**config.mk**
```make
export PLATFORM = asap7
export DESIGN_NAME = pipe_register
export DESIGN_NICKNAME = d
export VERILOG_FILES = /design/src/rtl/pipe_pkg.sv /design/src/rtl/pipe_entry.sv /design/src/rtl/pipe_register.sv
export SDC_FILE = /design/constraint.sdc
export NUM_CORES = 1
export LEC_CHECK = 0
export BUFFER_PORTS_ARGS = -buffer_cell BUFx3_ASAP7_75t_R
export CAP_MARGIN = 20
export CORE_UTILIZATION = 51
export CORNER = BC
export DETAILED_ROUTE_END_ITERATION = 16
export PLACE_DENSITY_LB_ADDON = 0.2
export SLEW_MARGIN = 20
export SYNTH_ARGS = -nofsm -noshare
export SYNTH_HDL_FRONTEND = slang
export SYNTH_HIERARCHICAL = 1
export SYNTH_MINIMUM_KEEP_SIZE = 0
export SYNTH_SLANG_ARGS = --single-unit
```
**constraint.sdc**
```tcl
# times in ps, capacitances in fF
create_clock -name clk -period 160 [get_ports clk]
set_input_delay 8 -clock clk [delete_from_list [all_inputs] [get_ports clk]]
set_output_delay 8 -clock clk [all_outputs]
set_load 2 [all_outputs]
```
**src/rtl/pipe_pkg.sv**
```systemverilog
// Shared types for the pipeline stage register.
//   pipe_state_t : control FSM state; the encoding doubles as the occupancy count.
//   occ_of()     : maps a state onto the 2-bit occupancy output.
package pipe_pkg;

   localparam int unsigned OCC_W = 2;

   typedef enum logic [1:0] {
      EMPTY = 2'd0,
      ONE   = 2'd1,
      FULL  = 2'd2
   } pipe_state_t;

   function automatic logic [OCC_W-1:0] occ_of(input pipe_state_t s);
      return OCC_W'(s);
   endfunction

endpackage

```
**src/rtl/pipe_entry.sv**
```systemverilog
// One N-bit payload storage element with load enable.
//   clk    : rising-edge clock
//   rst    : asynchronous active-low reset, loads RESET_VAL
//   load_i : capture d_i on the next clock edge
//   d_i    : payload to capture
//   q_o    : stored payload
module pipe_entry #(
   parameter int unsigned   N         = 24,
   parameter logic [N-1:0]  RESET_VAL = '0
) (
   input  logic         clk,
   input  logic         rst,
   input  logic         load_i,
   input  logic [N-1:0] d_i,
   output logic [N-1:0] q_o
);

   logic [N-1:0] data_q;

   // Storage register; holds unless explicitly loaded.
   always_ff @(posedge clk or negedge rst) begin
      if (!rst) begin
         data_q <= RESET_VAL;
      end else if (load_i) begin
         data_q <= d_i;
      end
   end

   assign q_o = data_q;

endmodule

```
**src/rtl/pipe_register.sv**
```systemverilog
// Pipeline stage register with valid/ready handshake and a one-entry skid buffer.
// Back-pressure is absorbed by the skid entry so in_ready never depends
// combinationally on out_ready.
//   clk, rst            : clock, asynchronous active-low reset
//   flush               : synchronous discard of every held entry
//   in_valid/in_ready   : upstream handshake, in_data payload
//   out_valid/out_ready : downstream handshake, out_data payload
//   occupancy           : number of entries held (0..2)
module pipe_register
   import pipe_pkg::*;
#(
   parameter int unsigned   N         = 24,
   parameter logic [N-1:0]  RESET_VAL = '0
) (
   input  logic             clk,
   input  logic             rst,
   input  logic             flush,
   input  logic             in_valid,
   output logic             in_ready,
   input  logic [N-1:0]     in_data,
   output logic             out_valid,
   input  logic             out_ready,
   output logic [N-1:0]     out_data,
   output logic [OCC_W-1:0] occupancy
);

   pipe_state_t  state_q, state_d;
   logic         in_ready_q, out_valid_q;
   logic         in_fire_c, out_fire_c;
   logic         main_load_c, skid_load_c, main_from_skid_c;
   logic [N-1:0] main_d, main_q, skid_q;

   assign in_fire_c  = in_valid & in_ready_q;
   assign out_fire_c = out_valid_q & out_ready;

   // Next-state and entry load decisions; flush wins and suppresses all loads.
   always_comb begin
      state_d          = state_q;
      main_load_c      = 1'b0;
      skid_load_c      = 1'b0;
      main_from_skid_c = 1'b0;
      if (flush) begin
         state_d = EMPTY;
      end else begin
         unique case (state_q)
            EMPTY: begin
               if (in_fire_c) begin
                  main_load_c = 1'b1;
                  state_d     = ONE;
               end
            end
            ONE: begin
               if (in_fire_c && out_fire_c) begin
                  main_load_c = 1'b1;
               end else if (in_fire_c) begin
                  skid_load_c = 1'b1;
                  state_d     = FULL;
               end else if (out_fire_c) begin
                  state_d = EMPTY;
               end
            end
            FULL: begin
               if (out_fire_c) begin
                  main_load_c      = 1'b1;
                  main_from_skid_c = 1'b1;
                  state_d          = ONE;
               end
            end
            default: state_d = EMPTY;
         endcase
      end
   end

   // Main refills from the skid only when draining out of FULL.
   assign main_d = main_from_skid_c ? skid_q : in_data;

   // State plus handshake flags, all flopped so outputs carry no input paths.
   always_ff @(posedge clk or negedge rst) begin
      if (!rst) begin
         state_q     <= EMPTY;
         in_ready_q  <= 1'b1;
         out_valid_q <= 1'b0;
      end else begin
         state_q     <= state_d;
         in_ready_q  <= (state_d != FULL);
         out_valid_q <= (state_d != EMPTY);
      end
   end

   pipe_entry #(.N(N), .RESET_VAL(RESET_VAL)) u_main (
      .clk    (clk),
      .rst    (rst),
      .load_i (main_load_c),
      .d_i    (main_d),
      .q_o    (main_q)
   );

   pipe_entry #(.N(N), .RESET_VAL(RESET_VAL)) u_skid (
      .clk    (clk),
      .rst    (rst),
      .load_i (skid_load_c),
      .d_i    (in_data),
      .q_o    (skid_q)
   );

   assign in_ready  = in_ready_q;
   assign out_valid = out_valid_q;
   assign out_data  = main_q;
   assign occupancy = occ_of(state_q);

endmodule
```
# Word-level counts from Yosys, hierarchy flattened
# Cells that the tools add are included.
# op_classes
bitwise,2
reduce_logical,3
n_eq_ne,3
mux,18
# ops
operator,n
24-bit two-way mux,1
2-bit two-way mux,6
1-bit two-way mux,9
2-bit case mux with 3 select lines,1
1-bit case mux with 3 select lines,1
1-bit bitwise AND,2
2-bit by 1-bit equality test with 1-bit output (second input constant),1
2-bit equality test (second input constant),1
2-bit zero test,1
2-bit != test (second input constant),1
2-bit nonzero test,1
1-bit logical AND,1
# totals
out_inout_bits,28
wordCells,31
ff_bits,52
in_bits,29

# Logic depth before layout (Yosys ltp)
# Gate-level depths: netlist (run 1).
# depth
ltp_word,7
ltp_mapped,7

# Hierarchy
# Netlist (run 1), hierarchy kept.
# by_module_without_submodules
mod,area_per_inst_um2,seq_area_each_um2,instances,cells_each
pipe_entry,15.703,9.098,2,102
pipe_register,9.215,1.516,1,87

# Worst setup path after synthesis (run 1)
# Ideal clock, no wire load.
# synth_path
kind,register -> register
from,"register state_q[1], in the netlist occupancy[1]"
to,"register u_main.data_q[10], in the netlist u_main/q_o[10]"
stages_incl_launch_ff,8
slack_ps,-38.0
setup_ps,14.6
arrival_time_ps,183.4
required_ps,145.4
path_buffers,2
cell_sequence,DFFASRHQNx1 -> INVx1 -> OR3x1 -> AO21x1 -> AOI21x1 -> BUFx12f -> BUFx12f -> AO21x2
# synth_via
elab_cells_between_ends,8
cone_classes,eq/ne: 2; mux: 5; reduce/logical: 1
# synth_rtl
element,line,text
from (decl),pipe_register.sv:27,"pipe_state_t state_q, state_d;"
from (signal assigned),pipe_register.sv:84,state_q <= state_d;
"2-bit equality test, or another cell as far along",pipe_register.sv:45,unique case (state_q)
1-bit case mux with 3 select lines *,pipe_register.sv:45,
1-bit two-way mux *,pipe_register.sv:42,if (flush) begin
via main_load_c,pipe_register.sv:30,"logic main_load_c, skid_load_c, main_from_skid_c;"
to (signal assigned),pipe_entry.sv:25,data_q <= d_i;
to (decl),pipe_entry.sv:18,logic [N-1:0] data_q;
# The timed path passes the listed nets; every way through them passes the cells marked *.
# A chain may end at the register's enable or synchronous reset.

# Worst setup path after layout (run 1)
# layout_path
from,"register state_q[1], in the netlist occupancy[1]"
to,"register u_main.data_q[19], in the netlist u_main/q_o[19]"
# Same word-level chain as after synthesis.

==> metrics.cfg, run 1 <==
[sta]
fin_ws_ps = -24.63
final.setup.tns_ps = -1072
skew_ps = 4.952
fmax_mhz = 5416
slew_violations = 0
setup_violations = 49
hold_violations = 0
slew_headroom_pct = 66.21
worst_pin_slew_ps = 108.1
period_share_pct = 115.4
rsz0062_at_grt = yes
finalCriticalPeriod_ps = 184.6

[cells_and_area]
diodes = 0
utilization_pct = 78.16
drive_above_1_share_pct = 56.19
fin_nets = 537
layout-area-overhead-vs-synth_pct = 47.24
design_area_um2 = 59.81

[placed_design]
gp_congestion = 0.5370
dp_slack_ps = -25.12
dp_hpwl_um = 527
io_buffers = 56
place_area_um2 = 49.41

[power_and_ir_drop]
p_switching_uw = 576.4
ir_drop_mv = 10.45
power_mw = 1.842
combPwrFrac_pct = 39.8
power_frac_seq_pct = 43.2
p_per_area_nw_per_um2 = 30800
power_frac_clock_pct = 17.0
p_sw_share_pct = 31.29
intPower_mw = 1.265
p_leak_nw = 33.29

[worst_setup_path]
cp_max_fo = 10
arrival_ps = 215
critical_path_class = reg -> reg
setup.worst_path.end_class = flip-flop
critPathRequiredTime_ps = 190
crit_path_start_kind = flip-flop

[synth]
synthDistinctLibCells = 23
synth_flop_cell = DFFASRHQNx1
synthArstFlopShare_pct = 100.0
netlist_area_um2 = 40.62
ys_seq_area_share_pct = 48.53
synth_common_cells = AO21x2 (60), INVx1 (55), DFFASRHQNx1 (52)
post-synth-top-area-cell = DFFASRHQNx1
ys_seq_elements = 52
ys_warn_count = 34
yosysMostFrequentCell = AO21x2
synthDominantCellAreaShare_pct = 48.53
synth_area_per_cell_um2 = 0.1396
synth_cells = 291
synthTopCellsByArea = DFFASRHQNx1 (49%), AO21x2 (15%), NOR2x1 (10%)

[die]
rows = 32
dieArea_um2 = 119.3
ios = 57
start_util_pct = 53.09
die_y_um = 10.92
core-area_um2 = 76.52
die_x_um = 10.92

[route]
vias = 3231
ant_nets = 0
finalWirelength_um = 872
wl_m2_um = 314
wl_m4_um = 82
wl_m3_um = 441
route.detailed.drc = 0
vias_per_cell = 5.639
first_pass_iters = 3
routedWlPerCell_um = 1.522
drt_iter0_drc = 63

[global_routing]
grt_max_degree = 34
grt_pass1_vias = 3104
grt-ovfl-total = 0
grt_pass1_wl_um = 1415
grtUsageTotal_pct = 9.036

[clocking]
cts_tree = done
numClockSinks = 52
numCtsBuffers = 5
ctsRootBufferMaster = BUFx2
clk_pin_slew_ps = 34
cts_buffer_depth = 2
htreeDepth = 2
clock_latency_ps = 43

[job]
drv_cap = 0

[worst_hold_path]
hp-class = in -> reg

[run_status]
violations = negative setup slack
status = finished with violations

-- cell families after synthesis --
kind of cell	synth area share, %
simple gates	18.31
compound gates	20.53
buf+inv	12.31
flops	48.53
other cells	0.3230
-- area by class of cell --
cell class              count  area [µm²]
well taps                  64       1.866
flip-flops and latches     52       19.71
repair buffers            175       16.30
tie cells                  52       2.274
fillers                   370       16.71
inverters                  56       2.508
multi-input cells         166       16.14
clock buffers               8       1.006
-- cell usage in the layout, fill, tap and decap left out --
| cell | instances |
|---|---|
| INVx2 | 1 |
| BUFx6f | 15 |
| AOI21x1 | 2 |
| BUFx12f | 7 |
| AND4x2 | 1 |
| AO221x1 | 1 |
| AO21x1 | 13 |
| INVx1 | 54 |
| BUFx8 | 1 |
| NOR2x1 | 42 |
| INVx4 | 1 |
| NOR2x2 | 6 |
| NAND2x1 | 3 |
| OA21x2 | 4 |
| AO32x1 | 1 |
| OR2x2 | 1 |
| DFFASRHQNx1 | 52 |
| AO21x2 | 60 |
| BUFx3 | 68 |
| AND4x1 | 1 |
| AND2x2 | 27 |
| AND3x2 | 1 |
| BUFx2 | 87 |
| BUFx12 | 2 |
| AOI211x1 | 1 |
| OR3x1 | 1 |
| TIEHIx1 | 52 |
| BUFx4f | 3 |
| OR5x2 | 1 |
-- layer usage --
layer,part of all wire (%),up-vias,global-route usage [%]
M1,-,1277,-
M2,36,1730,20.19
M3,51,191,18.82
M4,9.4,33,2.526
M5,3.8,0,2.622
M6,0,0,0
M7,0,-,0
-- state kept, by name, indices dropped and copies added (netlist names) --
register    count
u_skid/q_o     24
out_valid       1
u_main/q_o     24
in_ready        1
occupancy       2
-- through the flow --
stage | cells | hold WS, ps
after floorplan | 340 | -17.79
after global placement | 465 | 18.84
after detailed placement | 465 | 19.47
after CTS | 561 | 0.04743
after global routing | 573 | 0.8085
final | 573 | 2.134
-- worst max-delay path, stage by stage, from the launching register on --
cell         delay [ps]
DFFASRHQNx1          56
INVx2                12
OR3x1                23
AO21x1               17
AOI21x1              10
BUFx6f               18
BUFx12f              16
AO21x2               15
-- power groups by stage --
stage	sequential, mW	clock, mW	combinational [mW]
6_report	0.796	0.313	0.733
4_1_cts	0.793	0.313	0.718
5_1_grt	0.805	0.326	0.764
3_3_place_gp	0.802	0	0.631
3_5_place_dp	0.803	0	0.640
2_1_floorplan	0.791	0	0.484
-- timing repair --
action | CTS | global route
hold buffers | 73 | 11
pin swaps | 3 | 3
setup buffers | 6 | 5
setup endpoints to repair | 48 | 50
gates resized for setup | 29 | 12
endpoints found under the hold margin | 64 | 12
cloned | 9 | 0
-- path summary, 6_finish.rpt --
path	start	to	slack, ps	depth (start not counted)
worst max-delay path	occupancy[1]	u_main/q_o[19]	-25	7
min in group asynchronous	rst	u_main/q_o[12]	3	5
worst min register to register	u_skid/q_o[22]	u_skid/q_o[22]	53	2
worst min-delay path	flush	in_ready	2	4
worst max register to register	occupancy[1]	u_main/q_o[19]	-25	7
max in group asynchronous	rst	in_ready	85	5
No activity file was read; power rests on OpenSTA's default activity.
==> inputs of run 2 (changes only) <==
- SETUP_SLACK_MARGIN: default -> 10.0
- TNS_END_PERCENT: default -> 30
==> metrics.cfg, run 2 (same netlist as run 1, synthesis figures left out) <==
[worst_setup_path]
arrival_ps = 225
setup.worst_path.end_class = flip-flop
r2r_setup_slack_ps = -23
path_cells = BUFx3 -> INVx4 -> OR5x2 -> BUFx6f -> AND2x2 -> AO21x2 -> AO21x2
endpoint = u_main/q_o[3]
critical_path_class = reg -> reg
cpMostUsedCell = AO21x2
worstReg2RegEnd = u_main/q_o[3]
slowest_stage = DFFASRHQNx1
r2r_start = occupancy[0]
cp_max_fo = 16
critPathRequiredTime_ps = 202
crit_path_start_kind = flip-flop
reg2reg_depth = 7
crit_path_start = occupancy[0]
max_stage_delay_ps = 47

[route]
vias_per_cell = 5.529
route.detailed.drc = 0
finalWirelength_um = 776
first_pass_iters = 3
drt_iter0_drc = 85
vias = 3074
ant_nets = 0
routedWlPerCell_um = 1.396

[die]
start_util_pct = 53.09
ios = 57
die_x_um = 10.92
dieArea_um2 = 119.3
core-area_um2 = 76.52
die_y_um = 10.92
rows = 32

[clocking]
numClockSinks = 52
cts_buffer_depth = 2
ctsRootBufferMaster = BUFx2
htreeDepth = 2
clock_latency_ps = 44
cts_tree = done
clk_pin_slew_ps = 35
numCtsBuffers = 5

[cells_and_area]
diodes = 0
final_cell_mix = BUFx2 (87), BUFx3 (68), AO21x2 (60), INVx1 (54)
fin_nets = 520
layout-area-overhead-vs-synth_pct = 37.87
final_common_cell = BUFx2
drive_above_1_share_pct = 53.25

[sta]
slew_violations = 0
final.setup.tns_ps = -903.0
setup_violations = 48
fmax_mhz = 5459
period_share_pct = 114.5
rsz0062_at_grt = yes
hold_violations = 0
slew_headroom_pct = 68.63
finalCriticalPeriod_ps = 183.2
fin_ws_ps = -23.18
skew_ps = 4.603
worst_pin_slew_ps = 100.4

[power_and_ir_drop]
power_mw = 1.696
p_leak_nw = 28.60
ir_drop_mv = 7.617
p_per_area_nw_per_um2 = 30280

[global_routing]
grtUsageTotal_pct = 8.143
grt_pass1_wl_um = 1297
grt_max_degree = 31
grt-ovfl-total = 0
grt_pass1_vias = 3014

[worst_hold_path]
hp-class = in -> reg

[job]
drv_cap = 0

[run_status]
violations = negative setup slack
status = finished with violations

[placed_design]
dp_hpwl_um = 499.1
io_buffers = 56
gp_congestion = 0.5069

==> run 2: how the worst min path moves through the flow <==
stage	start	to	slack (ps)	depth (start not counted)
detailed placement	rst	u_skid/q_o[19]	19	1
CTS	in_data[3]	u_skid/q_o[3]	0.4	4
global route	in_data[4]	u_skid/q_o[4]	0.06	4
floorplan	rst	in_ready	-18	0
global placement	rst	u_skid/q_o[19]	18	1
finish	in_data[4]	u_skid/q_o[4]	1	4
==> run 2: through the flow <==
step	area (µm²)	worst slack (ps)	hold slack (ps)	cells	util (%)
after global routing	56.00	-27.72	0.05839	556	73.19
after floorplan	42.78	-32.33	-17.79	340	-
after detailed placement	49.11	-18.46	18.83	465	64.18
after global placement	49.11	-17.70	18.45	465	64.18
after CTS	55.52	-19.95	0.4215	551	72.56
final	56.00	-23.18	1.392	556	73.19
==> run 2: worst max-delay path: cells and delay by family (launching register included) <==
family / cells / cell delay [ps]
AO/OA/AOI/OAI: 2 / 33
buffers and inverters: 3 / 40
flip-flops: 1 / 47
AND/OR/NAND/NOR: 2 / 58
==> run 2: final cells by class <==
cell class                 count  area [µm²]
inverter                      56       2.508
timing repair buffer         158       13.25
tap                           64       1.866
clock buffer                   6      0.4374
tie                           52       2.274
sequential                    52       19.71
multi-input combinational    166       15.78
clock inverter                 2      0.1750
fill                         433       20.51
==> run 2: power by group <==
part | internal [mW] | switching (mW)
combinational | 0.411 | 0.276
sequential | 0.663 | 0.120
clock | 0.0606 | 0.165
==> run 2: routing by layer <==
layer | vias up | global-route usage (%) | wire length (µm)
M7 | - | 0 | 0
M6 | 0 | 0 | 0
M5 | 0 | 2.484 | 28
M4 | 34 | 2.193 | 54
M3 | 156 | 17.77 | 402
M2 | 1641 | 17.16 | 290
M1 | 1243 | - | -
==> run 2: timing repair <==
| action | 4_1_cts | 5_1_grt |
|---|---|---|
| hold buffers | 78 | 3 |
| pin swaps | 3 | 0 |
| hold endpoints to repair | 61 | 3 |
| gates cloned | 0 | 1 |
| resized for setup | 2 | 2 |
| setup buffers | 0 | 1 |
| setup endpoints to repair | 48 | 49 |
